File: src/rtl/mux_gate_pkg.sv
// ============================================================================
//  mux_gate_pkg : shared types and constants for the mux-gate BIST.
//  Revision     : 1.0
// ============================================================================
`default_nettype none

package mux_gate_pkg;

    // Encodings 6 and 7 are reserved and rejected as bad_op.
    typedef enum logic [2:0] {
        OP_AND  = 3'd0,
        OP_OR   = 3'd1,
        OP_XOR  = 3'd2,
        OP_NAND = 3'd3,
        OP_NOR  = 3'd4,
        OP_XNOR = 3'd5
    } op_t;

    typedef enum logic [1:0] {
        IDLE  = 2'd0,
        RUN   = 2'd1,
        DRAIN = 2'd2,
        DONE  = 2'd3
    } state_t;

    localparam int DRAIN_CYCLES = 2;

    function automatic logic op_legal(input logic [2:0] op);
        return (op <= 3'd5);
    endfunction

endpackage

`default_nettype wire

File: src/rtl/mux2x1.sv
// ============================================================================
//  mux2x1   : 2:1 multiplexer cell, the sole primitive of the gate datapath.
//  Revision : 1.0
// ============================================================================
`default_nettype none

module mux2x1 (
    input  logic a_i,
    input  logic b_i,
    input  logic sel_i,
    output logic y_o
);

    assign y_o = sel_i ? b_i : a_i;

endmodule

`default_nettype wire

File: src/rtl/mux_gate_bist.sv
// ============================================================================
//  mux_gate_bist : sweeps all 2^W vectors through a mux-built reduction gate
//                  and checks each result against a behavioural reduce.
//  Optional      : MUX_GATE_BIST_FAULT_INJECT_EN enables result inversion at inj_vec.
//  Revision      : 1.0
// ============================================================================
`default_nettype none

module mux_gate_bist
    import mux_gate_pkg::*;
#(
    parameter int W = 4
) (
    input  logic         clk,
    input  logic         rst,
    input  logic         start_i,
    input  logic [2:0]   op_i,
    input  logic         inj_en_i,
    input  logic [W-1:0] inj_vec_i,
    output logic         busy_o,
    output logic         done_o,
    output logic         fail_o,
    output logic         bad_op_o,
    output logic [W:0]   err_cnt_o,
    output logic [W-1:0] first_fail_vec_o
);

    localparam logic [W:0] LAST_V     = {1'b0, {W{1'b1}}};
    localparam logic [W:0] ONE_W1     = {{W{1'b0}}, 1'b1};
    localparam logic [1:0] DRAIN_LAST = 2'(DRAIN_CYCLES - 1);

    state_t       state_q, state_d;
    logic [W:0]   v_q, v_d;
    logic [1:0]   drain_q, drain_d;
    op_t          op_q;
    logic         w_accept, w_legal;

    assign w_accept = (state_q == IDLE) && start_i;
    assign w_legal  = op_legal(op_i);

    always_ff @(posedge clk or posedge rst) begin
        if (rst) begin
            state_q <= IDLE;
            v_q     <= '0;
            drain_q <= '0;
        end else begin
            state_q <= state_d;
            v_q     <= v_d;
            drain_q <= drain_d;
        end
    end

    always_comb begin
        state_d = state_q;
        v_d     = v_q;
        drain_d = drain_q;
        case (state_q)
            IDLE: begin
                if (start_i) begin
                    v_d     = '0;
                    state_d = w_legal ? RUN : DONE;
                end
            end
            RUN: begin
                v_d = v_q + ONE_W1;
                if (v_q == LAST_V) begin
                    state_d = DRAIN;
                    drain_d = '0;
                end
            end
            DRAIN: begin
                drain_d = drain_q + 2'd1;
                if (drain_q == DRAIN_LAST) state_d = DONE;
            end
            DONE:    state_d = IDLE;
            default: state_d = IDLE;
        endcase
    end

    always_ff @(posedge clk or posedge rst) begin
        if (rst)                      op_q <= OP_AND;
        else if (w_accept && w_legal) op_q <= op_t'(op_i);
    end

    // Datapath: three mux chains, a group-select mux pair and an inversion mux.
    logic [W-1:0] w_x;
    logic [W-1:0] w_and_acc, w_or_acc, w_xor_acc;
    logic [1:0]   w_grp;
    logic         w_inv, w_base01, w_base, w_nbase, w_act_raw, w_act, w_exp;

    assign w_x          = v_q[W-1:0];
    assign w_and_acc[0] = w_x[0];
    assign w_or_acc[0]  = w_x[0];
    assign w_xor_acc[0] = w_x[0];

    for (genvar i = 1; i < W; i++) begin : g_chain
        logic w_nacc;
        mux2x1 u_and  (.a_i(1'b0),            .b_i(w_and_acc[i-1]), .sel_i(w_x[i]),         .y_o(w_and_acc[i]));
        mux2x1 u_or   (.a_i(w_or_acc[i-1]),   .b_i(1'b1),           .sel_i(w_x[i]),         .y_o(w_or_acc[i]));
        mux2x1 u_xnot (.a_i(1'b1),            .b_i(1'b0),           .sel_i(w_xor_acc[i-1]), .y_o(w_nacc));
        mux2x1 u_xor  (.a_i(w_xor_acc[i-1]),  .b_i(w_nacc),         .sel_i(w_x[i]),         .y_o(w_xor_acc[i]));
    end

    always_comb begin
        w_grp = 2'b00;
        case (op_q)
            OP_OR, OP_NOR:   w_grp = 2'b01;
            OP_XOR, OP_XNOR: w_grp = 2'b10;
            default:         w_grp = 2'b00;
        endcase
        w_inv = (op_q == OP_NAND) || (op_q == OP_NOR) || (op_q == OP_XNOR);
    end

    mux2x1 u_sel0 (.a_i(w_and_acc[W-1]), .b_i(w_or_acc[W-1]),  .sel_i(w_grp[0]), .y_o(w_base01));
    mux2x1 u_sel1 (.a_i(w_base01),       .b_i(w_xor_acc[W-1]), .sel_i(w_grp[1]), .y_o(w_base));
    mux2x1 u_nbas (.a_i(1'b1),           .b_i(1'b0),           .sel_i(w_base),   .y_o(w_nbase));
    mux2x1 u_inv  (.a_i(w_base),         .b_i(w_nbase),        .sel_i(w_inv),    .y_o(w_act_raw));

`ifdef MUX_GATE_BIST_FAULT_INJECT_EN
    logic         inj_en_q;
    logic [W-1:0] inj_vec_q;

    always_ff @(posedge clk or posedge rst) begin
        if (rst) begin
            inj_en_q  <= 1'b0;
            inj_vec_q <= '0;
        end else if (w_accept && w_legal) begin
            inj_en_q  <= inj_en_i;
            inj_vec_q <= inj_vec_i;
        end
    end

    assign w_act = w_act_raw ^ (inj_en_q && (w_x == inj_vec_q));
`else
    logic w_unused_inj;
    assign w_unused_inj = ^{inj_en_i, inj_vec_i};
    assign w_act        = w_act_raw;
`endif

    always_comb begin
        w_exp = 1'b0;
        case (op_q)
            OP_AND:  w_exp = &w_x;
            OP_OR:   w_exp = |w_x;
            OP_XOR:  w_exp = ^w_x;
            OP_NAND: w_exp = ~&w_x;
            OP_NOR:  w_exp = ~|w_x;
            OP_XNOR: w_exp = ~^w_x;
            default: w_exp = 1'b0;
        endcase
    end

    logic         s1_vld_q, s1_exp_q, s1_act_q;
    logic [W-1:0] s1_vec_q;

    always_ff @(posedge clk or posedge rst) begin
        if (rst) begin
            s1_vld_q <= 1'b0;
            s1_vec_q <= '0;
            s1_exp_q <= 1'b0;
            s1_act_q <= 1'b0;
        end else begin
            s1_vld_q <= (state_q == RUN);
            s1_vec_q <= w_x;
            s1_exp_q <= w_exp;
            s1_act_q <= w_act;
        end
    end

    logic         fail_q, bad_op_q;
    logic [W:0]   err_q;
    logic [W-1:0] ffv_q;

    always_ff @(posedge clk or posedge rst) begin
        if (rst) begin
            fail_q   <= 1'b0;
            bad_op_q <= 1'b0;
            err_q    <= '0;
            ffv_q    <= '0;
        end else if (w_accept) begin
            fail_q   <= ~w_legal;
            bad_op_q <= ~w_legal;
            err_q    <= '0;
            ffv_q    <= '0;
        end else if (s1_vld_q && (s1_exp_q != s1_act_q)) begin
            fail_q <= 1'b1;
            err_q  <= err_q + ONE_W1;
            if (err_q == '0) ffv_q <= s1_vec_q;
        end
    end

    assign busy_o           = (state_q == RUN) || (state_q == DRAIN);
    assign done_o           = (state_q == DONE);
    assign fail_o           = fail_q;
    assign bad_op_o         = bad_op_q;
    assign err_cnt_o        = err_q;
    assign first_fail_vec_o = ffv_q;

endmodule

`default_nettype wire
File: config.mk
export PLATFORM = asap7
export DESIGN_NAME = mux_gate_bist
export DESIGN_NICKNAME = d
export VERILOG_FILES = /design/src/rtl/mux_gate_pkg.sv /design/src/rtl/mux2x1.sv /design/src/rtl/mux_gate_bist.sv
export SDC_FILE = /design/constraint.sdc
export NUM_CORES = 1
export LEC_CHECK = 0
export ABC_CLOCK_PERIOD_IN_PS = 470
export BUFFER_PORTS_ARGS = -buffer_cell BUFx2_ASAP7_75t_R
export CAP_MARGIN = 30
export CORE_ASPECT_RATIO = 0.9
export CORE_UTILIZATION = 30
export CORNER = TC
export DETAILED_ROUTE_END_ITERATION = 7
export HOLD_SLACK_MARGIN = 5.0
export PLACE_DENSITY_LB_ADDON = 0.1
export SYNTH_ARGS = -nofsm -noshare
export SYNTH_HDL_FRONTEND = slang
export SYNTH_HIERARCHICAL = 1
export SYNTH_MINIMUM_KEEP_SIZE = 0
export SYNTH_SLANG_ARGS = --single-unit
File: constraint.sdc
# times in ps, capacitances in fF
create_clock -name clk -period 470 [get_ports clk]
set_clock_uncertainty 5 [all_clocks]
set_input_delay 117.5 -clock clk [delete_from_list [all_inputs] [get_ports clk]]
set_output_delay 117.5 -clock clk [all_outputs]
set_load 1 [all_outputs]
File: asap7_excerpts/config.mk
# Some lines of asap7/config.mk
# The design's config.mk overrides what is set with ?=.
export DONT_USE_CELLS          = *x1p*_ASAP7* *xp*_ASAP7*
export DONT_USE_CELLS          += SDF* ICG*
export IO_PLACER_H             ?= M4
export IO_PLACER_V             ?= M5
export MIN_ROUTING_LAYER       ?= M2
export MIN_CLK_ROUTING_LAYER   ?= M4
export MAX_ROUTING_LAYER       ?= M7
File: asap7_excerpts/tech.lef
# Some lines of asap7/lef/asap7_tech_1x_201209.lef
LAYER M2
  TYPE ROUTING ;
  DIRECTION HORIZONTAL ;
  WIDTH 0.018 ;
  PITCH 0.045 0.036 ;
END M2
LAYER M3
  TYPE ROUTING ;
  DIRECTION VERTICAL ;
  PITCH 0.036 ;
  WIDTH 0.018 ;
END M3
LAYER M4
  TYPE ROUTING ;
  DIRECTION HORIZONTAL ;
  PITCH 0.048 ;
  WIDTH 0.024 ;
END M4
LAYER M5
  TYPE ROUTING ;
  DIRECTION VERTICAL ;
  PITCH 0.048 ;
  WIDTH 0.024 ;
END M5
LAYER M6
  TYPE ROUTING ;
  DIRECTION HORIZONTAL ;
  PITCH 0.064 ;
  WIDTH 0.032 ;
END M6
LAYER M7
  TYPE ROUTING ;
  DIRECTION VERTICAL ;
  PITCH 0.064 ;
  WIDTH 0.032 ;
  TYPE ROUTING ;
  DIRECTION VERTICAL ;
END M7
# Some lines of asap7/lef/asap7sc7p5t_28_R_1x_220121a.lef
SITE asap7sc7p5t
  CLASS CORE ;
  SIZE 0.054 BY 0.270 ;
END asap7sc7p5t
File: asap7_excerpts/setRC.tcl
# Some lines of asap7/setRC.tcl
# Resistance in kohm and capacitance in fF, per um of wire. Final timing uses extracted values instead.
set_layer_rc -layer M2 -resistance 4.62311E-02 -capacitance 1.84542E-01
set_layer_rc -layer M3 -resistance 3.63251E-02 -capacitance 1.53955E-01
set_layer_rc -layer M4 -resistance 2.03083E-02 -capacitance 1.89434E-01
set_layer_rc -layer M5 -resistance 1.93005E-02 -capacitance 1.71593E-01
set_layer_rc -layer M6 -resistance 1.18619E-02 -capacitance 1.76146E-01
set_layer_rc -layer M7 -resistance 1.25311E-02 -capacitance 1.47030E-01
set_wire_rc -signal -resistance 3.23151E-02 -capacitance 1.73323E-01
set_wire_rc -clock -resistance 5.13971E-02 -capacitance 1.44549E-01
File: asap7_excerpts/cells.lib
/* Parts of the Liberty data used for synthesis and timing (excerpt, values as in the source).
   Cells: for some kinds of gate, the type with the most instances after synthesis (run 1). Some
   cells of the worst setup path after layout (run 1) are included. Some of that path's arcs have
   their delay table, with only the index points near the path's slews and loads. Of an arc's
   conditions, only those that set its delay on the path are kept. All files have the units and
   conditions of the first. Other cells, attributes and tables are omitted. */
/* asap7/lib/NLDM/asap7sc7p5t_AO_RVT_TT_nldm_211120.lib.gz */
library (asap7sc7p5t_AO_RVT_TT_nldm_211120) {
  delay_model : table_lookup;
  capacitive_load_unit (1,ff);
  leakage_power_unit : "1pW";
  time_unit : "1ps";
  voltage_unit : "1V";
  nom_temperature : 25;
  nom_voltage : 0.7;
  operating_conditions (PVT_0P7V_25C) {
    process : 1;
    temperature : 25;
    voltage : 0.7;
  }
  lu_table_template (delay_template_7x7_x1) {
    variable_1 : input_net_transition;
    variable_2 : total_output_net_capacitance;
  }
  cell (AO21x2_ASAP7_75t_R) {
    area : 0.10206;
    pin (Y) {
      direction : output;
      function : "(A1 * A2) + (B)";
      max_capacitance : 92.16;
      timing () {
        related_pin : "A2";
        timing_sense : positive_unate;
        timing_type : combinational;
        cell_rise (delay_template_7x7_x1) {
          index_1 ("5, 10, 20");
          index_2 ("1.44, 2.88");
          values ( \
            "20.2713, 23.9387", \
            "21.8529, 25.5125", \
            "24.8748, 28.5894" \
          );
        }
      }
      timing () {
        related_pin : "B";
        timing_sense : positive_unate;
        timing_type : combinational;
        when : "(!A1 * A2)";
        cell_fall (delay_template_7x7_x1) {
          index_1 ("5, 10");
          index_2 ("1.44, 2.88");
          values ( \
            "25.3696, 28.8538", \
            "26.6295, 30.1124" \
          );
        }
      }
    }
    pin (A1) {
      direction : input;
      capacitance : 0.556339;
      rise_capacitance : 0.556339;
      fall_capacitance : 0.548766;
    }
    pin (A2) {
      direction : input;
      capacitance : 0.5718;
      rise_capacitance : 0.5718;
      fall_capacitance : 0.571398;
    }
    pin (B) {
      direction : input;
      capacitance : 0.572446;
      rise_capacitance : 0.565206;
      fall_capacitance : 0.572446;
    }
  }
}
/* asap7/lib/NLDM/asap7sc7p5t_INVBUF_RVT_TT_nldm_220122.lib.gz */
library (asap7sc7p5t_INVBUF_RVT_TT_nldm_211120) {
  lu_table_template (delay_template_7x7_x1) {
    variable_1 : input_net_transition;
    variable_2 : total_output_net_capacitance;
  }
  cell (INVx1_ASAP7_75t_R) {
    area : 0.04374;
    leakage_power () {
      value : 51.1588;
    }
    pin (Y) {
      direction : output;
      function : "!A";
      max_capacitance : 46.08;
      timing () {
        related_pin : "A";
        timing_sense : negative_unate;
        timing_type : combinational;
        cell_rise (delay_template_7x7_x1) {
          index_1 ("10, 20, 40");
          index_2 ("0.72, 1.44, 2.88");
          values ( \
            "8.69936, 11.6159, 17.3129", \
            "11.5932, 15.2686, 21.1646", \
            "15.6899, 20.6986, 28.2361" \
          );
        }
      }
    }
    pin (A) {
      direction : input;
      capacitance : 0.619928;
      rise_capacitance : 0.619928;
      fall_capacitance : 0.619647;
    }
  }
}
/* asap7/lib/NLDM/asap7sc7p5t_SEQ_RVT_TT_nldm_220123.lib */
library (asap7sc7p5t_SEQ_RVT_TT_nldm_220123) {
  lu_table_template (delay_template_7x7) {
    variable_1 : input_net_transition;
    variable_2 : total_output_net_capacitance;
  }
  cell (DFFASRHQNx1_ASAP7_75t_R) {
    area : 0.37908;
    leakage_power () {
      value : 288.555;
    }
    pin (QN) {
      direction : output;
      function : "IQN";
      max_capacitance : 46.08;
      timing () {
        related_pin : "CLK";
        timing_sense : non_unate;
        timing_type : rising_edge;
        cell_fall (delay_template_7x7) {
          index_1 ("20, 40");
          index_2 ("0.72, 1.44");
          values ( \
            "57.3852, 63.2169", \
            "63.0432, 68.8819" \
          );
        }
      }
    }
    pin (CLK) {
      direction : input;
      capacitance : 0.462899;
      rise_capacitance : 0.462899;
      fall_capacitance : 0.461096;
    }
    pin (D) {
      direction : input;
      capacitance : 0.561679;
      rise_capacitance : 0.561679;
      fall_capacitance : 0.558755;
    }
    pin (RESETN) {
      direction : input;
      capacitance : 0.73979;
      rise_capacitance : 0.73979;
      fall_capacitance : 0.737324;
    }
    pin (SETN) {
      direction : input;
      capacitance : 1.07945;
      rise_capacitance : 1.07724;
      fall_capacitance : 1.07945;
    }
    ff (IQN,IQNN) {
      clear : "!SETN";
      clocked_on : "CLK";
      next_state : "!D";
      preset : "!RESETN";
    }
  }
}
/* asap7/lib/NLDM/asap7sc7p5t_SIMPLE_RVT_TT_nldm_211120.lib.gz */
library (asap7sc7p5t_SIMPLE_RVT_TT_nldm_211120) {
  lu_table_template (delay_template_7x7_x1) {
    variable_1 : input_net_transition;
    variable_2 : total_output_net_capacitance;
  }
  cell (AND2x4_ASAP7_75t_R) {
    area : 0.1458;
    leakage_power () {
      value : 299.573;
    }
    pin (Y) {
      direction : output;
      function : "(A * B)";
      max_capacitance : 184.32;
      timing () {
        related_pin : "A";
        timing_sense : positive_unate;
        timing_type : combinational;
        cell_fall (delay_template_7x7_x1) {
          index_1 ("5, 10, 20");
          index_2 ("2.88, 5.76, 11.52");
          values ( \
            "19.2919, 22.3736, 27.6542", \
            "21.0385, 24.1266, 29.4089", \
            "24.7494, 27.8549, 33.1097" \
          );
        }
      }
    }
    pin (A) {
      direction : input;
      capacitance : 1.02282;
      rise_capacitance : 1.02282;
      fall_capacitance : 1.00014;
    }
    pin (B) {
      direction : input;
      capacitance : 0.986417;
      rise_capacitance : 0.98545;
      fall_capacitance : 0.986417;
    }
  }
}
== Yosys cells after proc, flatten, opt, wreduce, memory -nomap -nowiden ==
Index checks and enable logic that the tools add are counted.
W data, S select, Z words.

* Register bits: 30
* Input port bits: 11
* Logic and storage cells: 90
* Output and inout bits: 13

* $add $sub $neg: 3
* Eq/ne operators: 14
* Order comparisons: 1
* Bitwise logic cells: 1
* Reduce and logical (&&, ||, !) cells: 25
* Muxes and demuxes: 34

{| class="wikitable"
|+ Operators with widths
! operator !! number
|-
| $mux W1 || 18
|-
| $mux W5 || 3
|-
| $mux W4 || 3
|-
| $add A5 B1 Y5 const B || 2
|-
| $mux W2 || 5
|-
| $pmux W5 S2 || 1
|-
| $pmux W2 S2 || 2
|-
| $pmux W2 S4 || 1
|-
| $reduce_bool A2 Y1 || 4
|-
| $eq A3 B2 Y1 const B || 2
|-
| $eq A3 B3 Y1 const B || 2
|-
| $ne A2 B2 Y1 const B || 3
|-
| $pmux W1 S6 || 1
|-
| $reduce_and A2 Y1 || 3
|-
| $eq A5 B4 Y1 const B || 1
|-
| $logic_not A5 Y1 || 1
|-
| $eq A2 B1 Y1 const B || 2
|-
| $eq A2 B2 Y1 const B || 2
|-
| $reduce_and A4 Y1 || 1
|-
| $reduce_or A2 Y1 || 2
|-
| $reduce_or A4 Y1 || 1
|-
| $reduce_xnor A4 Y1 || 1
|-
| $reduce_xor A4 Y1 || 1
|-
| $eq A3 B1 Y1 const B || 1
|-
| other kinds (10) || 15
|}

== Logic depth before layout (Yosys ltp) ==
Gate-level depths: netlist (run 1).

* Depth in word-level cells: 9
* Depth in mapped cells: 20

== By module ==
The synthesis (run 1) kept the hierarchy.

{| class="wikitable"
|+ By module, submodules not included
! module !! cells each !! sequential area each (µm²) !! area each (µm²) !! instances
|-
| mux_gate_bist || 158 || 11.372 || 22.730 || 1
|-
| mux2x1 || 3 || 0.000 || 0.292 || 16
|}

== Worst setup path before layout (run 1) ==
No wires, ideal clock.

* Kind: flip-flop to flip-flop
* Start: register v_q[0]
* End: register s1_act_q
* Library setup time: 18.7 ps
* Clock period less this slack: 464.5 ps
* Buffers on the path: 1
* Arrival: 440.8 ps
* Cell stages (with the launch flop): 21
* Path slack: 5.5 ps
* Cell sequence: DFFASRHQNx1 > BUFx6f > INVx1 > INVx1 > AO21x2 > AND2x4 > AO21x2 > INVx1 > AO21x2 > AND2x4 > AO21x2 > INVx1 > AO21x2 > AND2x4 > AO21x2 > AND2x4 > AO21x2 > INVx1 > AO21x2 > AND2x4 > AO21x2

* Cells in the longest elaborated chain, start to end: 9
* Elaborated cells on any way between the ends: 16

{| class="wikitable"
|+ RTL lines
! item !! RTL line !! RTL
|-
| start: declaration || mux_gate_bist.sv:33 || <nowiki>logic [W:0] v_q, v_d;</nowiki>
|-
| start signal: assignment || mux_gate_bist.sv:48 || <nowiki>v_q <= v_d;</nowiki>
|-
| $mux W1 || mux2x1.sv:14 || <nowiki>assign y_o = sel_i ? b_i : a_i;</nowiki>
|-
| named net g_chain[1].w_nacc || mux_gate_bist.sv:97 || <nowiki>logic w_nacc;</nowiki>
|-
| $mux W1 || mux2x1.sv:14 ||
|-
| named net w_xor_acc[1] || mux_gate_bist.sv:87 || <nowiki>logic [W-1:0] w_and_acc, w_or_acc, w_xor_acc;</nowiki>
|-
| $mux W1 || mux2x1.sv:14 ||
|-
| named net g_chain[2].w_nacc || mux_gate_bist.sv:97 ||
|-
| $mux W1 || mux2x1.sv:14 ||
|-
| named net w_xor_acc[2] || mux_gate_bist.sv:87 ||
|-
| [1 not listed] || n/a ||
|-
| named net g_chain[3].w_nacc || mux_gate_bist.sv:97 ||
|-
| $mux W1 || mux2x1.sv:14 ||
|-
| named net w_xor_acc[3] || mux_gate_bist.sv:87 ||
|-
| $mux W1 || mux2x1.sv:14 ||
|-
| named net w_base || mux_gate_bist.sv:89 || <nowiki>logic w_inv, w_base01, w_base, w_nbase, w_act_raw, w_act, w_exp;</nowiki>
|-
| $mux W1 || mux2x1.sv:14 ||
|-
| named net w_nbase || mux_gate_bist.sv:89 ||
|-
| $mux W1 || mux2x1.sv:14 ||
|-
| named net w_act || mux_gate_bist.sv:89 ||
|-
| end signal: assignment || mux_gate_bist.sv:166 || <nowiki>s1_act_q <= w_act;</nowiki>
|-
| end: declaration || mux_gate_bist.sv:153 || <nowiki>logic s1_vld_q, s1_exp_q, s1_act_q;</nowiki>
|}

The timed path passes the listed nets, and every way through them passes these cells.
A chain may end at the register's enable or synchronous reset.

== Worst setup path after layout (run 1) ==
Same ends and word-level chain as after synthesis.

== Cells and area after synthesis (run 1), for the excerpt's cell types ==
{| class="wikitable"
|+ Instances and area
! cell !! number !! area of all instances (µm²)
|-
| INVx1 || 42 || 1.837
|-
| DFFASRHQNx1 || 30 || 11.372
|-
| AND2x4 || 16 || 2.333
|-
| AO21x2 || 16 || 1.633
|-
| types not in the excerpt (25) || 102 || 10.221
|-
| total || 206 || 27.396
|}

== Cell delays on the worst setup path of the routed design (run 1) ==
With extracted wires. A load is pins plus wire; the timer also models wire resistance, so a delay can differ from the table's value at that load.

* Kind: flip-flop to flip-flop
* Launch clock arrival: 49.8 ps

{| class="wikitable"
|+ Arc by arc
! cell !! pins !! transitions !! input wire delay (ps) !! input transition (ps) !! fanout !! output load (fF) !! arc delay (ps) !! arrival at the output (ps)
|-
| DFFASRHQNx1 || CLK->QN || rise->fall || 0.0 || 28.9 || 2 || 1.41 || 65.4 || 115.2
|-
| INVx1 || A->Y || fall->rise || 0.1 || 27.3 || 2 || 1.35 || 16.7 || 132.0
|-
| INVx1 || A->Y || rise->fall || 0.1 || 19.1 || 1 || 0.63 || 9.4 || 141.6
|-
| AO21x2 || A2->Y || fall->fall || 0.0 || 9.4 || 1 || 1.05 || 23.8 || 165.5
|-
| AND2x4 || A->Y || fall->fall || 0.1 || 9.7 || 1 || 0.62 || 18.5 || 184.0
|-
| AO21x2 || B->Y || fall->fall || 0.0 || 6.6 || 3 || 2.37 || 27.9 || 212.0
|-
| INVx1 || A->Y || fall->rise || 0.2 || 14.8 || 1 || 0.64 || 9.7 || 221.9
|-
| AO21x2 || A2->Y || rise->rise || 0.0 || 10.2 || 1 || 1.11 || 21.1 || 243.0
|-
| AND2x4 || A->Y || rise->rise || 0.1 || 10.4 || 1 || 0.59 || 17.5 || 260.6
|-
| AO21x2 || B->Y || rise->rise || 0.0 || 7.5 || 3 || 2.45 || 18.8 || 279.3
|-
| INVx1 || A->Y || rise->fall || 0.2 || 16.4 || 1 || 0.59 || 8.7 || 288.3
|-
| AO21x2 || A2->Y || fall->fall || 0.0 || 8.5 || 1 || 1.02 || 23.5 || 311.8
|-
| AND2x4 || A->Y || fall->fall || 0.0 || 9.6 || 1 || 0.63 || 18.5 || 330.3
|-
| AO21x2 || B->Y || fall->fall || 0.0 || 8.1 || 1 || 1.19 || 25.5 || 355.9
|-
| AND2x4 || A->Y || fall->fall || 0.1 || 10.4 || 1 || 0.67 || 18.8 || 374.8
|-
| AO21x2 || B->Y || fall->fall || 0.1 || 6.2 || 3 || 2.31 || 27.7 || 402.5
|-
| INVx1 || A->Y || fall->rise || 0.2 || 14.6 || 1 || 0.64 || 9.6 || 412.3
|-
| AO21x2 || A2->Y || rise->rise || 0.0 || 10.2 || 1 || 1.09 || 21.0 || 433.3
|-
| AND2x4 || A->Y || rise->rise || 0.1 || 10.3 || 1 || 0.62 || 17.5 || 450.9
|-
| AO21x2 || B->Y || rise->rise || 0.0 || 6.9 || 1 || 0.65 || 14.5 || 465.5
|}

* Arrival: 465.5 ps
* Data required time: 499.8 ps
* Path slack: 34.3 ps

==> metrics.txt, run 1 <==
# TYPE chip_impl_metric gauge
chip_impl_info{name="result_of_the_run",value="complete, no violations"} 1
chip_impl_metric{name="finalWorstPathRequiredPeriod",unit="ps"} 436
chip_impl_metric{name="timing.critical_path.slowest_cell_delay",unit="ps"} 65
chip_impl_metric{name="netlist-cell-type-count",unit=""} 29
chip_impl_metric{name="initial_core_util",unit="%"} 30.6
chip_impl_metric{name="worst_pin_slew",unit="ps"} 265
chip_impl_metric{name="total_leakage_power",unit="nW"} 23.0
chip_impl_info{name="worstSetupEndpoint",value="s1_act_q"} 1
chip_impl_metric{name="power_switching_share",unit="%"} 37.4
chip_impl_metric{name="post_synthesis_sequential_element_count",unit=""} 30
chip_impl_info{name="clock_tree_from_tritoncts",value="built"} 1
chip_impl_metric{name="rr_worst_depth",unit=""} 19
chip_impl_metric{name="critical_path_arrival",unit="ps"} 466
chip_impl_metric{name="cts_hold_buffers",unit=""} 0
chip_impl_metric{name="clockBufferDepth",unit=""} 2
chip_impl_info{name="worst_path_most_repeated_cell",value="AO21x2_ASAP7_75t_R"} 1
chip_impl_metric{name="power.density_cell_area",unit="nW/um^2"} 14100
chip_impl_info{name="worstPathCellList",value="INVx1 > INVx1 > AO21x2 > AND2x4 > AO21x2 > INVx1 > AO21x2 > AND2x4 > AO21x2 > INVx1 > AO21x2 > AND2x4 > AO21x2 > AND2x4 > AO21x2 > INVx1 > AO21x2 > AND2x4 > AO21x2"} 1
chip_impl_metric{name="maxCapViolCount",unit=""} 0
chip_impl_metric{name="cell_row_count",unit=""} 33
chip_impl_metric{name="grt_overflow_total",unit=""} 0
chip_impl_info{name="setup.worst_path.start",value="v_q[0]"} 1
chip_impl_metric{name="ant_nets",unit=""} 0
chip_impl_metric{name="dp.final_hpwl",unit="microns"} 346
chip_impl_metric{name="crit_path_max_fanout",unit=""} 3
chip_impl_metric{name="dieHeight",unit="microns"} 11.1
chip_impl_metric{name="drt_pass1_iterations",unit=""} 4
chip_impl_info{name="rsz0062_at_grt",value="no"} 1
chip_impl_metric{name="r2r_setup_slack",unit="ps"} 34
chip_impl_metric{name="layout_worst_path_cycle_share",unit="%"} 92.7
chip_impl_metric{name="ys_warns",unit=""} 48
chip_impl_metric{name="fp.dieArea",unit="sq um"} 134
chip_impl_metric{name="irDropWorstVdd",unit="V"} 0.00290
chip_impl_info{name="worst_setup_path_end_kind",value="flop"} 1
chip_impl_metric{name="internal_power_summed_over_all_cells",unit="mW"} 0.290
chip_impl_metric{name="drt-wirelength-per-cell",unit="microns"} 1.35
chip_impl_metric{name="place.gp.congestion",unit=""} 0.536
chip_impl_metric{name="die_width",unit="microns"} 12.1
chip_impl_metric{name="vias_per_cell",unit=""} 5.32
chip_impl_metric{name="postSynth.asyncResetShare",unit="%"} 100
chip_impl_metric{name="detail_route.drc_violations",unit=""} 0
chip_impl_metric{name="worst_case_headroom_to_the_max_slew_limit",unit="%"} 17.1
chip_impl_metric{name="drive_gt1_share",unit="%"} 36.5
chip_impl_info{name="r2r-start",value="v_q[0]"} 1
chip_impl_metric{name="antennaDiodeCount",unit=""} 0
chip_impl_metric{name="max_clock_freq",unit="MHz"} 2290
chip_impl_metric{name="clock_sinks",unit=""} 30
chip_impl_metric{name="postRouteWirelength",unit="microns"} 454
chip_impl_info{name="holdCritPathClass",value="flop to flop"} 1
chip_impl_metric{name="cts_setup_buffers",unit=""} 0
chip_impl_metric{name="grt_use_total",unit="%"} 4.49
chip_impl_metric{name="ioPinCount",unit=""} 24
chip_impl_metric{name="slew_viol_final",unit=""} 0
chip_impl_metric{name="synthesis.area",unit="sq um"} 27.4
chip_impl_metric{name="clk_pwr_share",unit="%"} 10.3
chip_impl_metric{name="setup_ws",unit="ps"} 34.3
chip_impl_metric{name="totalNegativeSetupSlack",unit="ps"} 0
chip_impl_metric{name="floorplan.core_area",unit="sq um"} 89.5
chip_impl_metric{name="setup_violations",unit=""} 0
chip_impl_info{name="regToRegEndpoint",value="s1_act_q"} 1
chip_impl_metric{name="place_worst_setup_slack",unit="ps"} 37.1
chip_impl_metric{name="cp_data_required_time",unit="ps"} 500
chip_impl_info{name="slowest_stage",value="DFFASRHQNx1_ASAP7_75t_R"} 1
chip_impl_metric{name="postCtsResizedCells",unit=""} 0
chip_impl_info{name="timing_worst_setup_path_type",value="flop to flop"} 1
chip_impl_info{name="worst_setup_path_start_kind",value="flop"} 1
chip_impl_info{name="cts.root.buffer_cell",value="BUFx2_ASAP7_75t_R"} 1
chip_impl_metric{name="initialDrtViolationCount",unit=""} 51
chip_impl_metric{name="maximum_number_of_pins_on_one_net_before_global_route_repair",unit=""} 31
chip_impl_metric{name="grt_first_pass_wirelength",unit="microns"} 767
chip_impl_metric{name="post_synth_inst_count",unit=""} 206
chip_impl_info{name="min-delay-start",value="bad_op_o"} 1
chip_impl_metric{name="syn-mean-instance-area",unit="sq um"} 0.133
chip_impl_metric{name="combPwrFrac",unit="%"} 57.5
chip_impl_metric{name="clkTransAtPathRegs",unit="ps"} 34
chip_impl_metric{name="nets",unit=""} 281
chip_impl_metric{name="report.final.hold_viol_count",unit=""} 0
chip_impl_metric{name="number_of_global_route_vias_before_repair",unit=""} 1702
chip_impl_metric{name="vias",unit=""} 1793
chip_impl_metric{name="cts_buffers",unit=""} 5
chip_impl_info{name="synth_flop_cell",value="DFFASRHQNx1_ASAP7_75t_R"} 1
chip_impl_metric{name="area_added_between_synthesis_and_finish",unit="%"} 20.2
chip_impl_metric{name="h-tree-depth",unit=""} 2
chip_impl_metric{name="sequential_area_share_after_synthesis",unit="%"} 41.5
chip_impl_metric{name="pwr-share-seq",unit="%"} 32.2
chip_impl_metric{name="netSwitchingPower",unit="mW"} 0.173
chip_impl_metric{name="numPortBuffers",unit=""} 18
chip_impl_metric{name="clk_latency",unit="ps"} 52
[registers in the layout, summed over array words and instances, names as in the netlist]
name and cells:
err_cnt_o 5, v_q 5, first_fail_vec_o 4, s1_vec_q 4, op_q 3, drain_q 2, state_q 2, bad_op_o 1
fail_o 1, s1_act_q 1, s1_exp_q 1, s1_vld_q 1
[synth_stat cells (3+ instances only)]
cell type / number / area share (%)
AND2x2_ASAP7_75t_R: 9 / 2.9
AND2x4_ASAP7_75t_R: 16 / 8.5
AND3x1_ASAP7_75t_R: 6 / 1.9
AND4x1_ASAP7_75t_R: 6 / 2.2
AO21x1_ASAP7_75t_R: 12 / 3.8
AO21x2_ASAP7_75t_R: 16 / 6.0
BUFx2_ASAP7_75t_R: 7 / 1.9
DFFASRHQNx1_ASAP7_75t_R: 30 / 42
INVx1_ASAP7_75t_R: 42 / 6.7
NAND2x1_ASAP7_75t_R: 7 / 2.2
NOR2x1_ASAP7_75t_R: 6 / 1.9
OA211x2_ASAP7_75t_R: 8 / 3.4
OA21x2_ASAP7_75t_R: 6 / 2.2
OR3x1_ASAP7_75t_R: 8 / 2.6
OR4x1_ASAP7_75t_R: 4 / 1.5
XNOR2x2_ASAP7_75t_R: 6 / 3.5
XOR2x2_ASAP7_75t_R: 3 / 1.8
[metal layers]
metal / share of wire (%) / up-vias / track usage, % / wire length (microns)
M1: - / 746 / - / -
M2: 43 / 990 / 9.80 / 194
M3: 48 / 45 / 8.88 / 220
M4: 5.3 / 12 / 1.65 / 24
M5: 3.1 / 0 / 1.62 / 14
M6: 0 / 0 / 0 / 0
M7: 0 / - / 0 / 0
[cell type report]
cell class	count	area [sq um]
Tap cell	66	1.92
Timing Repair Buffer	23	1.75
Sequential cell	30	11.4
Clock inverter	2	0.146
Multi-Input combinational cell	123	13.4
Inverter	43	1.90
Clock buffer	6	0.539
Tie cell	44	1.92
Fill cell	495	56.6
[worst max-delay path: cells and delay by family, from the launching register on]
kind	cells	cell delay, ps
compound gates	9	204
buf+inv	5	54
flops	1	65
simple gates	5	91
[power groups by stage]
stage | sequential [mW] | combinational, mW | clock, mW
5_1_grt | 0.152 | 0.283 | 0.0507
6_report | 0.149 | 0.266 | 0.0478
3_3_place_gp | 0.152 | 0.267 | 0
4_1_cts | 0.150 | 0.269 | 0.0490
2_1_floorplan | 0.137 | 0.248 | 0
3_5_place_dp | 0.152 | 0.269 | 0
[cells by family (layout without fill, tap and decap cells)]
group | Yosys count | in the layout | share of synthesized area (%)
XOR/XNOR | 9 | 9 | 5.27
flip-flops | 30 | 30 | 41.5
AND/OR/NAND/NOR | 67 | 67 | 25.8
other | 2 | 44 | 0.319
buffers and inverters | 51 | 74 | 9.31
AO/OA/AOI/OAI | 47 | 47 | 17.8
[layout by cell type (no fill, tap or decap), types with 2 or more instances in the layout]
| cell | count |
|---|---|
| OA211x2_ASAP7_75t_R | 8 |
| NOR2x1_ASAP7_75t_R | 6 |
| OR4x1_ASAP7_75t_R | 4 |
| OAI21x1_ASAP7_75t_R | 2 |
| INVx3_ASAP7_75t_R | 2 |
| DFFASRHQNx1_ASAP7_75t_R | 30 |
| BUFx3_ASAP7_75t_R | 5 |
| AND3x1_ASAP7_75t_R | 6 |
| AND2x4_ASAP7_75t_R | 16 |
| AO21x1_ASAP7_75t_R | 12 |
| NAND2x1_ASAP7_75t_R | 7 |
| OR3x1_ASAP7_75t_R | 8 |
| OA21x2_ASAP7_75t_R | 6 |
| AND4x1_ASAP7_75t_R | 6 |
| AND2x2_ASAP7_75t_R | 9 |
| BUFx2_ASAP7_75t_R | 23 |
| TIEHIx1_ASAP7_75t_R | 37 |
| OR2x2_ASAP7_75t_R | 2 |
| AO21x2_ASAP7_75t_R | 16 |
| XOR2x2_ASAP7_75t_R | 3 |
| TIELOx1_ASAP7_75t_R | 7 |
| INVx1_ASAP7_75t_R | 42 |
| XNOR2x2_ASAP7_75t_R | 6 |
[per-stage QoR]
stage / power, mW / cells / area (sq um) / hold slack, ps / util, %
after floorplan: 0.386 / 248 / 29.2 / 51.2 / -
after global routing: 0.486 / 337 / 32.9 / 56.0 / 36.8
final: 0.463 / 337 / 32.9 / 53.3 / 36.8
after CTS: 0.468 / 337 / 32.9 / 53.0 / 36.8
after detailed placement: 0.421 / 329 / 32.3 / 54.6 / 36.0
after global placement: 0.419 / 329 / 32.3 / 54.8 / 36.0
[worst min-delay path by stage]
stage / slack, ps / depth (start not counted) / to
after global routing: 56 / 1 / bad_op_o
after detailed placement: 55 / 1 / bad_op_o
after floorplan: 51 / 1 / bad_op_o
final: 53 / 1 / bad_op_o
after CTS: 53 / 1 / bad_op_o
after global placement: 55 / 1 / bad_op_o
Power figures use the tool's default switching activity.
==> run 2, diff against run 1 <==
Settings changed: CORE_ASPECT_RATIO 0.9 to 0.7.
==> run 2 against run 1 <==
Net effect:
- critical path depth is the same
- largest cell class unchanged
- final cell count shrank 1.8%
- total power grew 4.0%
- highest routed layer unchanged
- first-iteration DRC count shrank 14%
- die area grew 0.41%
==> metrics.txt, run 2 (synthesis results as in run 1) <==
# TYPE chip_impl_metric gauge
chip_impl_metric{name="floorplan.core_area",unit="sq um"} 89.2
chip_impl_metric{name="power.density_cell_area",unit="nW/um^2"} 14500
chip_impl_metric{name="cts_buffers",unit=""} 5
chip_impl_metric{name="worst_case_headroom_to_the_max_slew_limit",unit="%"} 70.3
chip_impl_metric{name="nets",unit=""} 283
chip_impl_metric{name="die_width",unit="microns"} 13.4
chip_impl_metric{name="report.final.hold_viol_count",unit=""} 0
chip_impl_metric{name="crit_path_max_fanout",unit=""} 3
chip_impl_metric{name="grt_first_pass_wirelength",unit="microns"} 813
chip_impl_info{name="commonest_non_fill_non_tap_cell_in_the_layout",value="INVx1_ASAP7_75t_R"} 1
chip_impl_metric{name="netSwitchingPower",unit="mW"} 0.173
chip_impl_info{name="worst_setup_path_start_kind",value="flop"} 1
chip_impl_metric{name="internal_power_summed_over_all_cells",unit="mW"} 0.309
chip_impl_metric{name="drive_gt1_share",unit="%"} 37.0
chip_impl_metric{name="dp.final_hpwl",unit="microns"} 358
chip_impl_metric{name="ioPinCount",unit=""} 24
chip_impl_metric{name="area_added_between_synthesis_and_finish",unit="%"} 21.0
chip_impl_metric{name="postRouteWirelength",unit="microns"} 484
chip_impl_metric{name="h-tree-depth",unit=""} 2
chip_impl_metric{name="drt-wirelength-per-cell",unit="microns"} 1.46
chip_impl_metric{name="drt_pass1_iterations",unit=""} 3
chip_impl_metric{name="wl_m3",unit="microns"} 208
chip_impl_metric{name="cp_data_required_time",unit="ps"} 502
chip_impl_metric{name="cts_hold_buffers",unit=""} 0
chip_impl_metric{name="vias_per_cell",unit=""} 5.54
chip_impl_metric{name="detail_route.drc_violations",unit=""} 0
chip_impl_metric{name="final_cell_area",unit="sq um"} 33.2
chip_impl_metric{name="initialDrtViolationCount",unit=""} 44
chip_impl_metric{name="antennaDiodeCount",unit=""} 0
chip_impl_metric{name="grt_use_total",unit="%"} 4.82
chip_impl_metric{name="timing.critical_path.slowest_cell_delay",unit="ps"} 64
chip_impl_metric{name="dieHeight",unit="microns"} 10.0
chip_impl_metric{name="cts_setup_buffers",unit=""} 0
chip_impl_info{name="cts.root.buffer_cell",value="BUFx4_ASAP7_75t_R"} 1
chip_impl_metric{name="number_of_global_route_vias_before_repair",unit=""} 1693
chip_impl_metric{name="critical_path_arrival",unit="ps"} 473
chip_impl_metric{name="setup_violations",unit=""} 0
chip_impl_metric{name="slew_viol_final",unit=""} 0
chip_impl_metric{name="worst_pin_slew",unit="ps"} 95.1
chip_impl_metric{name="combPwrFrac",unit="%"} 56.8
chip_impl_metric{name="ant_nets",unit=""} 0
chip_impl_info{name="worst_setup_path_end_kind",value="flop"} 1
chip_impl_metric{name="maximum_number_of_pins_on_one_net_before_global_route_repair",unit=""} 31
chip_impl_metric{name="max_clock_freq",unit="MHz"} 2270
chip_impl_metric{name="total_leakage_power",unit="nW"} 23.7
chip_impl_metric{name="maxCapViolCount",unit=""} 0
chip_impl_info{name="timing_worst_setup_path_type",value="flop to flop"} 1
chip_impl_info{name="holdCritPathClass",value="flop to flop"} 1
chip_impl_metric{name="fp.dieArea",unit="sq um"} 134
chip_impl_metric{name="power_switching_share",unit="%"} 35.9
chip_impl_metric{name="clk_pwr_share",unit="%"} 13.1
chip_impl_info{name="clock_tree_from_tritoncts",value="built"} 1
chip_impl_metric{name="grt_overflow_total",unit=""} 0
chip_impl_metric{name="wl_m4",unit="microns"} 20
chip_impl_metric{name="irDropWorstVdd",unit="V"} 0.00218
chip_impl_info{name="rsz0062_at_grt",value="no"} 1
chip_impl_info{name="route.top_layer_used",value="M5"} 1
chip_impl_info{name="slowest_stage",value="DFFASRHQNx1_ASAP7_75t_R"} 1
chip_impl_metric{name="clk_latency",unit="ps"} 54
chip_impl_info{name="worstPathCellList",value="INVx1 > INVx1 > AO21x2 > AND2x4 > AO21x2 > INVx1 > AO21x2 > AND2x4 > AO21x2 > INVx1 > AO21x2 > AND2x4 > AO21x2 > AND2x4 > AO21x2 > INVx1 > AO21x2 > AND2x4 > AO21x2"} 1
chip_impl_metric{name="clockBufferDepth",unit=""} 2
chip_impl_metric{name="clock_sinks",unit=""} 30
chip_impl_metric{name="pwr-share-seq",unit="%"} 30.1
chip_impl_info{name="final_cell_mix",value="42 x INVx1_ASAP7_75t_R, 37 x TIEHIx1_ASAP7_75t_R, 30 x DFFASRHQNx1_ASAP7_75t_R"} 1
chip_impl_metric{name="layout_worst_path_cycle_share",unit="%"} 93.7
chip_impl_metric{name="vias",unit=""} 1834
chip_impl_metric{name="postCtsResizedCells",unit=""} 0
chip_impl_metric{name="place.gp.congestion",unit=""} 0.508
chip_impl_metric{name="initial_core_util",unit="%"} 30.7
chip_impl_metric{name="detailed_place.area",unit="sq um"} 32.2
chip_impl_metric{name="cell_row_count",unit=""} 29
chip_impl_metric{name="wirelength_m2",unit="microns"} 240
chip_impl_metric{name="totalNegativeSetupSlack",unit="ps"} 0
chip_impl_info{name="worst_path_most_repeated_cell",value="AO21x2_ASAP7_75t_R"} 1
chip_impl_info{name="result_of_the_run",value="complete, no violations"} 1
chip_impl_metric{name="clkTransAtPathRegs",unit="ps"} 20
chip_impl_metric{name="finalWorstPathRequiredPeriod",unit="ps"} 440
chip_impl_metric{name="numPortBuffers",unit=""} 18
-- run 2: cell count changes in the layout (fill, tap and decap cells not counted) --
cell                delta
INVx3_ASAP7_75t_R      -2
BUFx2_ASAP7_75t_R      -4
BUFx3_ASAP7_75t_R      +2
BUFx4_ASAP7_75t_R      +5
BUFx10_ASAP7_75t_R     +1
-- run 2: critical path, delay by kind of cell, from the launching register on --
family | cells | cell delay [ps]
AND/OR/NAND/NOR | 5 | 91
flip-flops | 1 | 64
AO/OA/AOI/OAI | 9 | 206
buffers and inverters | 5 | 56
-- run 2: per-layer routing --
metal | GRT usage (%) | up-vias
M6 | 0 | 0
M2 | 12.3 | 1017
M4 | 1.37 | 19
M1 | - | 750
M3 | 8.36 | 48
M7 | 0 | -
M5 | 1.56 | 0
-- run 2: final cells by class --
class | instances | area (sq um)
repair buffers | 25 | 1.92
clock buffers | 8 | 0.962
tie cells | 44 | 1.92
fillers | 488 | 56.1
flip-flops and latches | 30 | 11.4
well taps | 58 | 1.69
multi-input cells | 123 | 13.4
inverters | 43 | 1.90
-- run 2: worst paths after layout --
check,startpoint,to,slack [ps],cells after the start
max in group asynchronous,rst,first_fail_vec_o[2],341,3
min,bad_op_o,bad_op_o,53,1
min reg2reg,bad_op_o,bad_op_o,53,1
max,v_q[0],s1_act_q,30,19
min in group asynchronous,rst,err_cnt_o[1],90,3
max reg2reg,v_q[0],s1_act_q,30,19
-- run 2: power by group through the flow --
stage / combinational [mW] / clock, mW / sequential [mW]
3_5_place_dp: 0.275 / 0 / 0.147
4_1_cts: 0.276 / 0.0645 / 0.145
5_1_grt: 0.290 / 0.0671 / 0.147
3_3_place_gp: 0.274 / 0 / 0.147
2_1_floorplan: 0.248 / 0 / 0.137
6_report: 0.274 / 0.0630 / 0.145
-- run 2: stage by stage --
step                worst slack [ps]  util (%)  std cells  power, mW  hold slack [ps]
floorplan                       5.47         -        248      0.386             51.2
global placement                33.4      36.1        323      0.422             53.1
detailed placement              36.0      36.1        323      0.422             54.2
CTS                             27.4      37.2        331      0.486             53.8
global route                    13.0      37.2        331      0.504             56.9
finish                          29.8      37.2        331      0.482             52.8
